File: config.mk
export PLATFORM = ihp-sg13g2
export DESIGN_NAME = instr_fetch_unit
export DESIGN_NICKNAME = d
export VERILOG_FILES = /design/src/rtl/instr_fetch_unit.sv
export SDC_FILE = /design/constraint.sdc
export NUM_CORES = 1
export LEC_CHECK = 0
export BUFFER_PORTS_ARGS = -buffer_cell sg13g2_buf_1
export CAP_MARGIN = 10
export CORE_MARGIN = 20
export CORE_UTILIZATION = 38
export DETAILED_ROUTE_END_ITERATION = 16
export SYNTH_ARGS = -nofsm -noshare
export SYNTH_HDL_FRONTEND = slang
export SYNTH_SLANG_ARGS = --single-unit
File: constraint.sdc
create_clock -name clk -period 1.7 [get_ports clk]
set_input_delay 0.085 -clock clk [delete_from_list [all_inputs] [get_ports clk]]
set_output_delay 0.085 -clock clk [all_outputs]
set_load 0.05 [all_outputs]
File: src/rtl/instr_fetch_unit.sv
// instr_fetch_unit: owns the PC, fetches from a combinational imem and holds the word in the IF/ID register
module instr_fetch_unit #(
  parameter logic [31:0] RESET_PC = 32'h0000_0000
) (
  input  logic        clk,
  input  logic        reset,
  input  logic        run,
  output logic [31:0] imem_addr,
  input  logic [31:0] imem_instr,
  input  logic        redirect_valid,
  input  logic [31:0] redirect_pc,
  output logic        out_valid,
  input  logic        out_ready,
  output logic [31:0] out_instr,
  output logic [31:0] out_pc,
  output logic [31:0] out_pc_plus4,
  output logic        misalign_err,
  output logic [31:0] fetch_count
);
  logic [31:0] r_pc, r_instr, r_out_pc, r_count;
  logic        r_valid, r_mis;
  logic        w_load;
  assign w_load       = run && (!r_valid || out_ready);
  assign imem_addr    = r_pc;
  assign out_valid    = r_valid;
  assign out_instr    = r_instr;
  assign out_pc       = r_out_pc;
  assign out_pc_plus4 = r_out_pc + 32'd4;
  assign misalign_err = r_mis;
  assign fetch_count  = r_count;
  always_ff @(posedge clk) begin
    if (reset) begin
      r_pc     <= RESET_PC;
      r_valid  <= 1'b0;
      r_instr  <= '0;
      r_out_pc <= '0;
      r_count  <= '0;
      r_mis    <= 1'b0;
    end else begin
      r_mis <= 1'b0;
      // a handshake on a redirect edge still counts: decode took the word first
      if (r_valid && out_ready) r_count <= r_count + 32'd1;
      if (redirect_valid) begin
        r_pc    <= {redirect_pc[31:2], 2'b00};
        r_valid <= 1'b0;
        r_mis   <= |redirect_pc[1:0];
      end else if (w_load) begin
        r_instr  <= imem_instr;
        r_out_pc <= r_pc;
        r_valid  <= 1'b1;
        r_pc     <= r_pc + 32'd4;
      end else if (out_ready) begin
        r_valid <= 1'b0;
      end
    end
  end
endmodule
==> results of run 1 <==
==> worst max-delay path, cell delays in order (launching register included) <==
cell,delay [ns]
dfrbpq_1,0.22
and2_1,0.13
nand4_1,0.09
buf_2,0.11
nor4_2,0.13
buf_2,0.14
nand4_1,0.15
xnor2_1,0.15
buf_8,0.12
==> logic make-up after synthesis <==
| group | share of synthesized area (%) |
|---|---|
| compound gates | 9.22 |
| xor+xnor | 9.99 |
| buf+inv | 5.15 |
| flops | 51.2 |
| mux | 0.301 |
| other cells | 0.120 |
| simple gates | 24.0 |
==> metal layers <==
| metal | up-vias | track usage (%) | part of all wire [%] |
|---|---|---|---|
| Metal5 | - | 0 | 0 |
| Metal1 | 3502 | - | - |
| Metal2 | 2908 | 23.0 | 57 |
| Metal3 | 155 | 12.6 | 40 |
| Metal4 | 0 | 0.406 | 3.1 |
==> stage by stage <==
step           std cells  hold WS, ns  setup slack [ns]  utilization, %  area [sq um]
4_1_cts             1245       0.0102          -0.00784            56.4         17400
2_1_floorplan        888        0.191            0.0264               -         13000
3_5_place_dp        1117        0.254            0.0445            47.5         14700
6_report            1250       0.0235          -0.00356            57.1         17600
5_1_grt             1250       0.0228            -0.135            57.1         17600
3_3_place_gp        1117        0.251             0.106            47.5         14700
==> sequential cells by signal, summed over array words and instances (netlist names) <==
signal,count
fetch_count,32
imem_addr,30
misalign_err,1
out_instr,32
out_pc,30
out_valid,1
==> area by class of cell <==
class / instances / area share (%)
multi-input combinational: 542 / 29.9
clock inverter: 2 / 0.0617
clock buffer: 50 / 8.57
tie: 132 / 5.43
inverter: 20 / 0.617
sequential: 126 / 35.1
timing repair buffer: 378 / 20.3
==> layout by cell type (no fill, tap or decap), types with 6 or more instances in the layout <==
cell type	netlist	layout
buf_2	6	11
buf_1	61	287
nor3_1	12	11
xnor2_1	62	62
inv_1	20	22
and4_1	12	10
nand3_1	28	28
tiehi	1	126
dfrbpq_2	0	9
nand4_1	30	30
dfrbpq_1	126	117
buf_8	0	46
nand2_1	170	166
buf_16	0	16
xor2_1	21	21
nor4_1	19	19
dlygate4sd3_1	0	65
o21ai_1	26	26
a21oi_1	94	94
tielo	1	6
nor2_1	34	34
and2_1	11	10
==> worst min-delay path by stage <==
stage	startpoint	endpoint	depth (start not counted)
global route	redirect_valid	imem_addr[19]	3
global placement	imem_instr[17]	out_instr[17]	3
detailed placement	imem_instr[11]	out_instr[11]	3
CTS	redirect_valid	imem_addr[20]	3
floorplan	imem_instr[0]	out_instr[0]	2
finish	redirect_valid	imem_addr[19]	3
==> power by group through the flow <==
stage,logic (mW),registers (mW),clock network [mW]
floorplan,0.248,4.38,0
CTS,0.687,4.21,3.97
global route,0.759,4.22,4.12
detailed placement,0.583,4.24,0
finish,0.701,4.21,3.92
global placement,0.582,4.24,0
==> timing repair <==
action | in CTS | in global routing
hold buffers | 65 | 0
pin swaps | 9 | 16
resized for setup | 25 | 35
setup buffers | 11 | 5
endpoints found under the hold margin | 64 | 0
endpoints found under the setup margin | 21 | 21
==> impl_metrics.env, run 1 <==
export IMPL_number_of_different_library_cells_in_the_post_synthesis_netlist=29
export IMPL_netlist_instances=758
export IMPL_report_final_hold_viol_count=0
export IMPL_power_switching_share_pct=18.8
export IMPL_crit_path_end="out_pc_plus4[28]"
export IMPL_synth_sequential_area_ratio_pct=51.2
export IMPL_fin_setup_tns_ns=-0.00424
export IMPL_placement_rows=46
export IMPL_vias=6565
export IMPL_critical_path_sink_type="output port"
export IMPL_metal3RoutedLength_um=12800
export IMPL_drt_initial_drc_count=385
export IMPL_critPathLaunch="out_pc[14]"
export IMPL_drt_wl_total_um=31700
export IMPL_multiInputGateArea_sq_um=5280
export IMPL_intPower_mw=7.17
export IMPL_drt_metal2_wl_um=17900
export IMPL_core_region_area_sq_um=30900
export IMPL_run_status="finished with violations"
export IMPL_drtPass1Iterations=4
export IMPL_report_final_slew_viol_count=0
export IMPL_worst_r2r_setup_slack_ns=0.15
export IMPL_drc=0
export IMPL_post_synth_most_frequent_cells="nand2_1 (170), dfrbpq_1 (126), a21oi_1 (94)"
export IMPL_cts_sinks=126
export IMPL_cts_max_path_buffers=3
export IMPL_power_total_mw=8.84
export IMPL_ant_nets=0
export IMPL_grt_pass1_wl_um=47100
export IMPL_rsz0062_at_grt="yes"
export IMPL_postLayoutSetupSlackWorst_ns=-0.00356
export IMPL_power_share_clock_pct=44.4
export IMPL_worst_path_max_fanout=5
export IMPL_filler_cell_count=1711
export IMPL_worstMarginPinSlew_ns=0.346
export IMPL_crit_required_ns=1.62
export IMPL_cts_htree_levels=5
export IMPL_vias_in_the_first_global_route=6663
export IMPL_finClkSkew_ns=0.00711
export IMPL_ioPinCount=231
export IMPL_die_height_um=218
export IMPL_r2r_worst_path_cells=6
export IMPL_antenna_diode_count=0
export IMPL_io_buffers=224
export IMPL_die_area_sq_um=47600
export IMPL_yosys_register_bits=126
export IMPL_startpoint_of_the_most_critical_register_to_register_path="imem_addr[3]"
export IMPL_synthMostInstantiatedCell="nand2_1"
export IMPL_fmax_mhz=587
export IMPL_globalRoute_totalOverflow=0
export IMPL_wl_metal4_um=990
export IMPL_setup_viol=2
export IMPL_post_synth_main_area_contributors="dfrbpq_1 (51%), nand2_1 (10%), xnor2_1 (7.5%)"
export IMPL_cell_area_after_synthesis_sq_um=12100
export IMPL_initial_standard_cell_utilization_of_the_core_pct=39.1
export IMPL_synth_largest_type_area_fraction_pct=51.2
export IMPL_dp_hpwl_um=24000
export IMPL_static_leakage_power_nw=934
export IMPL_worst_r2r_endpoint="imem_addr[13]"
export IMPL_grt_usage_pct=8.71
export IMPL_max_vdd_ir_drop_mv=6.00
export IMPL_synth_largest_area_cell="dfrbpq_1"
export IMPL_crit_type="reg2out"
export IMPL_die_width_um=218
export IMPL_grt_max_degree=17
export IMPL_fanout_violations=1
export IMPL_gp_routability_congestion=0.552
export IMPL_clk_pin_slew_worst_setup_hold_paths_ns=0.02
export IMPL_clock_tree_root_cell="buf_8"
export IMPL_power_switching_mw=1.66
export IMPL_cap_viol_max_count=0
export IMPL_slew_limit_headroom_pct=86.2
export IMPL_fraction_of_layout_cells_with_a_size_suffix_above_1_pct=7.76
export IMPL_powerDensity_nw_per_um2=501
export IMPL_post_route_period_util_pct=100
export IMPL_clock_tree_from_tritoncts="done"
export IMPL_antenna_found_initial=0
export IMPL_power_share_sequential_pct=47.7
export IMPL_synth_top_flop_cell="dfrbpq_1"
export IMPL_layout_area_growth_over_synthesis_pct=46.3
export IMPL_fin_nets=1318
export IMPL_comb_power_share_pct=7.9
export IMPL_cts_inserted_buffers=49
export IMPL_path_class_of_the_lowest_slack_min_delay_path="in2reg"
export IMPL_routed_wire_length_per_instance_um=25.4
export IMPL_ys_warn_count=1
export IMPL_clock_latency_on_the_worst_skew_pair_ns=0.37
export IMPL_violations="max-fanout violations, negative setup slack"
export IMPL_crit_path_start_kind="flop"
export IMPL_sequential_cell_area_sq_um=6190
export IMPL_tapCellCount=0
export IMPL_final_period_minus_worst_setup_slack_ns=1.70
export IMPL_critical_path_arrival_ns=1.62
export IMPL_avgSynthCellArea_sq_um=15.9
export IMPL_drt_vias_per_instance=5.25
(Power assumes the default switching activity.)
==> run 2: changes to the inputs <==
--- a/config.mk
+++ b/config.mk
@@ -7,9 +7,12 @@
 export LEC_CHECK = 0
 export BUFFER_PORTS_ARGS = -buffer_cell sg13g2_buf_1
 export CAP_MARGIN = 10
+export CELL_PAD_IN_SITES_DETAIL_PLACEMENT = 0
+export CELL_PAD_IN_SITES_GLOBAL_PLACEMENT = 1
 export CORE_MARGIN = 20
 export CORE_UTILIZATION = 38
 export DETAILED_ROUTE_END_ITERATION = 16
+export PLACE_DENSITY = 0.77
 export SYNTH_ARGS = -nofsm -noshare
 export SYNTH_HDL_FRONTEND = slang
 export SYNTH_SLANG_ARGS = --single-unit
==> run 2 against run 1 <==
The run ends with max-fanout violations unresolved. Final cell count increased by 0.40%. Die area unchanged. Routed wire length decreased by 0.43%. Combinational power about the same. Via count increased by 0.23%. Register-to-register slack improved by 0.11 ns. Clock-buffer cell count unchanged. Sequential cell count unchanged. Critical path depth decreased by 1. Utilization decreased by 0.23 points. Worst hold slack improved by 0.095 ns. Worst setup slack improved by 0.0088 ns.
==> impl_metrics.env, run 2 (synthesis gave the netlist of run 1 again) <==
export IMPL_run_status="finished with violations"
export IMPL_violations="max-fanout violations"
export IMPL_max_vdd_ir_drop_mv=17.1
export IMPL_placedCellCount=1122
export IMPL_filler_cell_count=1729
export IMPL_layout_area_growth_over_synthesis_pct=45.7
export IMPL_worstHoldStart="redirect_valid"
export IMPL_crit_type="reg2out"
export IMPL_rsz0062_at_grt="yes"
export IMPL_timing_critical_path_slowest_cell_delay_ns=0.22
export IMPL_path_class_of_the_lowest_slack_min_delay_path="in2reg"
export IMPL_cts_htree_levels=5
export IMPL_tapCellCount=0
export IMPL_io_buffers=224
export IMPL_antenna_diode_count=0
export IMPL_die_area_sq_um=47600
export IMPL_clock_latency_on_the_worst_skew_pair_ns=0.37
export IMPL_fin_nets=1323
export IMPL_setup_viol=0
export IMPL_final_period_minus_worst_setup_slack_ns=1.69
export IMPL_die_height_um=218
export IMPL_grt_usage_pct=8.69
export IMPL_ant_nets=0
export IMPL_cell_chain_of_the_critical_path="and4_2, nand3_1, nor4_2, buf_8, nand4_1, xnor2_1, buf_8"
export IMPL_layout_cells_non_filler=1255
export IMPL_utilization_pct=56.9
export IMPL_crit_path_start_kind="flop"
export IMPL_multiInputGateArea_sq_um=5260
export IMPL_gp_routability_congestion=0.545
export IMPL_critical_path_top_delay_family="simple AND/OR/NAND/NOR gates"
export IMPL_layout_commonest_cell="buf_1"
export IMPL_core_region_area_sq_um=30900
export IMPL_clock_tree_from_tritoncts="done"
export IMPL_leading_cell_types_in_the_layout_fill_and_taps_excluded="buf_1 (296), nand2_1 (170), tiehi (126)"
export IMPL_placement_rows=46
export IMPL_crit_required_ns=1.62
export IMPL_crit_path_top_delay_cell="and4_2"
export IMPL_routed_wire_length_per_instance_um=25.2
export IMPL_die_width_um=218
export IMPL_grt_pass1_wl_um=47500
export IMPL_drt_wl_total_um=31600
export IMPL_power_total_mw=8.83
export IMPL_slew_limit_headroom_pct=86.2
export IMPL_critical_path_sink_type="output port"
export IMPL_report_final_hold_viol_count=0
export IMPL_clk_pin_slew_worst_setup_hold_paths_ns=0.02
export IMPL_worstMarginPinSlew_ns=0.346
export IMPL_clock_tree_root_cell="buf_8"
export IMPL_static_leakage_power_nw=936
export IMPL_drtPass1Iterations=4
export IMPL_initial_standard_cell_utilization_of_the_core_pct=39.1
export IMPL_dp_hpwl_um=24600
export IMPL_worst_path_buf_inv=2
export IMPL_fraction_of_layout_cells_with_a_size_suffix_above_1_pct=7.17
export IMPL_finClkSkew_ns=0.0185
export IMPL_vias_in_the_first_global_route=6764
export IMPL_sequential_cell_area_sq_um=6190
export IMPL_powerDensity_nw_per_um2=502
export IMPL_antenna_found_initial=0
export IMPL_worst_path_max_fanout=6
export IMPL_drt_vias_per_instance=5.24
export IMPL_post_route_period_util_pct=99.7
export IMPL_vias=6580
export IMPL_drc=0
export IMPL_startpoint_of_the_most_critical_register_to_register_path="imem_addr[4]"
export IMPL_cts_max_path_buffers=3
export IMPL_ioPinCount=231
export IMPL_cts_inserted_buffers=49
export IMPL_globalRoute_totalOverflow=0
export IMPL_grt_max_degree=17
export IMPL_critical_path_arrival_ns=1.61
export IMPL_report_final_slew_viol_count=0
export IMPL_cts_sinks=126
export IMPL_drt_initial_drc_count=260
export IMPL_crit_top_cell="buf_8"
export IMPL_cap_viol_max_count=0
export IMPL_fanout_violations=1
export IMPL_fmax_mhz=590
export IMPL_timing_hold_ws_ns=0.118
export IMPL_critPathLaunch="out_pc[5]"
## run 2: path summary, 6_finish.rpt
| kind | endpoint | slack (ns) | cells after the start |
|---|---|---|---|
| max | out_pc_plus4[30] | 0.005 | 7 |
| min | misalign_err | 0.12 | 3 |
| max reg2reg | imem_addr[26] | 0.26 | 7 |
| min reg2reg | out_instr[16] | 0.29 | 2 |
## run 2: where the power goes
part           internal [mW]  switching, mW
sequential              4.14         0.0658
clock                   2.79           1.12
combinational          0.234          0.469
## run 2: layout make-up
class / instances / area share [%]
multi-input combinational: 542 / 29.9
tie: 132 / 5.45
timing repair buffer: 383 / 20.1
clock inverter: 2 / 0.0619
sequential: 126 / 35.2
inverter: 20 / 0.619
clock buffer: 50 / 8.60
## run 2: per-stage QoR
stage / setup WS (ns) / instance area (sq um) / TNS (ns)
after floorplan: 0.0264 / 13000 / 0
after global placement: 0.221 / 14700 / 0
after detailed placement: 0.173 / 14700 / 0
after CTS: -0.0310 / 17400 / -0.0433
after global routing: -0.115 / 17600 / -0.479
final: 0.00522 / 17600 / 0
## run 2: what timing repair did
item | CTS | global route
pin swaps | 5 | 11
resized for setup | 10 | 28
setup buffers | 5 | 10
hold buffers | 64 | 2
endpoints found under the hold margin | 63 | 3
endpoints found under the setup margin | 19 | 20
## run 2: worst reg2reg max path: cells and delay by family, from the launching register on
kind | cells | stage delay [ns]
compound gates | 1 | 0.09
xor+xnor | 1 | 0.14
buf+inv | 2 | 0.32
flops | 1 | 0.22
simple gates | 3 | 0.56
## run 2: layer usage
metal | wire length (um) | global-route usage [%] | up-vias
Metal1 | - | - | 3506
Metal2 | 17500 | 22.4 | 2949
Metal3 | 13200 | 13.2 | 122
Metal4 | 850 | 0.221 | 3
Metal5 | 12 | 0 | -
==> run 3: changes to the inputs <==
--- a/config.mk
+++ b/config.mk
@@ -9,7 +9,7 @@
 export CAP_MARGIN = 10
 export CELL_PAD_IN_SITES_DETAIL_PLACEMENT = 0
 export CELL_PAD_IN_SITES_GLOBAL_PLACEMENT = 1
-export CORE_MARGIN = 20
+export CORE_MARGIN = 22
 export CORE_UTILIZATION = 38
 export DETAILED_ROUTE_END_ITERATION = 16
 export PLACE_DENSITY = 0.77
==> constraint.sdc (replaced) <==
create_clock -name clk -period 2.1 [get_ports clk]
set_input_delay 0.105 -clock clk [delete_from_list [all_inputs] [get_ports clk]]
set_output_delay 0.105 -clock clk [all_outputs]
set_load 0.05 [all_outputs]
==> run 3 against run 2 <==
Die area up 3.7%. Non-clock buffer count is 24 lower. Combinational power shrank 22%. Utilization is 1.1 points lower. Total power shrank 19%. The flow still finishes with violations (max-fanout violations). Final cell count shrank 2.0%. Global-route usage decreased by 0.25 points.
==> impl_metrics.env, run 3 (synthesis gave the netlist of run 1 again) <==
export IMPL_gp_routability_congestion=0.543
export IMPL_dp_hpwl_um=24700
export IMPL_grt_max_degree=17
export IMPL_report_final_slew_viol_count=0
export IMPL_core_region_area_sq_um=30900
export IMPL_die_width_um=222
export IMPL_static_leakage_power_nw=941
export IMPL_grt_pass1_wl_um=47300
export IMPL_drtPass1Iterations=4
export IMPL_cell_chain_of_the_critical_path="and4_2, and4_2, and4_1, nand3_1, xnor2_1, buf_1"
export IMPL_ant_nets=0
export IMPL_tapCellCount=0
export IMPL_cts_max_path_buffers=3
export IMPL_routed_wire_length_per_instance_um=25.4
export IMPL_layout_commonest_cell="buf_1"
export IMPL_drt_wl_total_um=31200
export IMPL_io_buffers=224
export IMPL_critical_path_sink_type="output port"
export IMPL_drt_metal2_wl_um=17600
export IMPL_worst_path_max_fanout=8
export IMPL_fraction_of_layout_cells_with_a_size_suffix_above_1_pct=4.96
export IMPL_critical_path_arrival_ns=1.84
export IMPL_fin_setup_tns_ns=0
export IMPL_crit_path_start_kind="flop"
export IMPL_clock_tree_root_cell="buf_8"
export IMPL_antenna_diode_count=0
export IMPL_fmax_mhz=515
export IMPL_drt_initial_drc_count=259
export IMPL_clock_tree_from_tritoncts="done"
export IMPL_grt_usage_pct=8.45
export IMPL_clk_pin_slew_worst_setup_hold_paths_ns=0.02
export IMPL_crit_path_top_delay_cell="and4_1"
export IMPL_powerDensity_nw_per_um2=413
export IMPL_vias_in_the_first_global_route=6664
export IMPL_placement_rows=46
export IMPL_initial_standard_cell_utilization_of_the_core_pct=39.1
export IMPL_drt_vias_per_instance=5.16
export IMPL_die_height_um=222
export IMPL_utilization_pct=55.8
export IMPL_post_route_period_util_pct=92.5
export IMPL_die_area_sq_um=49400
export IMPL_drc=0
export IMPL_cts_inserted_buffers=49
export IMPL_layout_area_growth_over_synthesis_pct=42.8
export IMPL_leading_cell_types_in_the_layout_fill_and_taps_excluded="buf_1 (288), nand2_1 (170), dfrbpq_1 (126), tiehi (126), a21oi_1 (94)"
export IMPL_violations="max-fanout violations"
export IMPL_max_vdd_ir_drop_mv=17.8
export IMPL_fanout_violations=1
export IMPL_critical_path_top_delay_family="simple AND/OR/NAND/NOR gates"
export IMPL_clock_latency_on_the_worst_skew_pair_ns=0.36
export IMPL_worst_path_buf_inv=1
export IMPL_power_total_mw=7.11
export IMPL_ioPinCount=231
export IMPL_antenna_found_initial=0
export IMPL_cts_sinks=126
export IMPL_setup_viol=0
export IMPL_report_final_hold_viol_count=0
export IMPL_crit_type="reg2out"
export IMPL_metal3RoutedLength_um=13100
export IMPL_cap_viol_max_count=0
export IMPL_path_class_of_the_lowest_slack_min_delay_path="in2reg"
export IMPL_worstMarginPinSlew_ns=0.405
export IMPL_wl_metal4_um=494
export IMPL_fin_nets=1299
export IMPL_crit_top_cell="and4_2"
export IMPL_vias=6348
export IMPL_timing_critical_path_slowest_cell_delay_ns=0.28
export IMPL_globalRoute_totalOverflow=0
export IMPL_crit_required_ns=2.00
export IMPL_rsz0062_at_grt="no"
export IMPL_run_status="finished with violations"
export IMPL_slew_limit_headroom_pct=83.8
export IMPL_cts_htree_levels=5
export IMPL_final_period_minus_worst_setup_slack_ns=1.94
export IMPL_finClkSkew_ns=0.00560
==> run 3: cell count changes in the layout (fill, tap and decap cells not counted), sizes merged <==
cell and delta:
dlygate4sd3 -1, buf -24
==> run 3: what timing repair did <==
item,4_1_cts,5_1_grt
resized for setup,0,3
setup buffers,2,2
endpoints found under the hold margin,63,0
endpoints found under the setup margin,2,8
hold buffers,65,0
pin swaps,1,0
==> run 3: final cells by class <==
cell class                 count  area (sq um)
fill                        1779         13700
sequential                   126          6170
multi-input combinational    542          5260
timing repair buffer         359          3210
clock buffer                  49          1500
tie                          132           958
inverter                      20           109
clock inverter                 2          10.9
==> run 3: worst paths after layout <==
check	start	endpoint	slack, ns	cells past startpoint
hold / removal	out_ready	fetch_count[1]	0.04	4
hold reg to reg	out_instr[28]	out_instr[28]	0.29	2
setup / recovery	out_pc[3]	out_pc_plus4[24]	0.16	6
setup reg to reg	out_valid	out_instr[31]	0.29	8
==> run 3: worst min-delay path, cell delays in order <==
cell	delay [ns]
buf_1	0.09
nand3_1	0.07
xnor2_1	0.08
nor2_1	0.03
==> run 3: metal layers <==
metal / share of wire [%] / up-vias / track usage [%]
Metal1: - / 3455 / -
Metal2: 57 / 2817 / 22.3
Metal3: 42 / 76 / 12.6
Metal4: 1.6 / 0 / 0
Metal5: 0 / - / 0
==> run 3: stage by stage <==
step	hold slack [ns]	cell area, sq um	setup slack [ns]	cells
2_1_floorplan	0.211	13000	0.325	888
3_3_place_gp	0.272	14600	0.396	1110
4_1_cts	0.0119	17200	0.0488	1228
5_1_grt	0.0361	17200	0.0173	1230
6_report	0.0358	17200	0.158	1230
3_5_place_dp	0.278	14600	0.353	1110
==> run 3: where the power goes <==
part	total, mW	internal [mW]	switching, mW
clock	3.15	2.26	0.892
combinational	0.547	0.178	0.369
sequential	3.41	3.35	0.0591
total	7.11	5.78	1.32
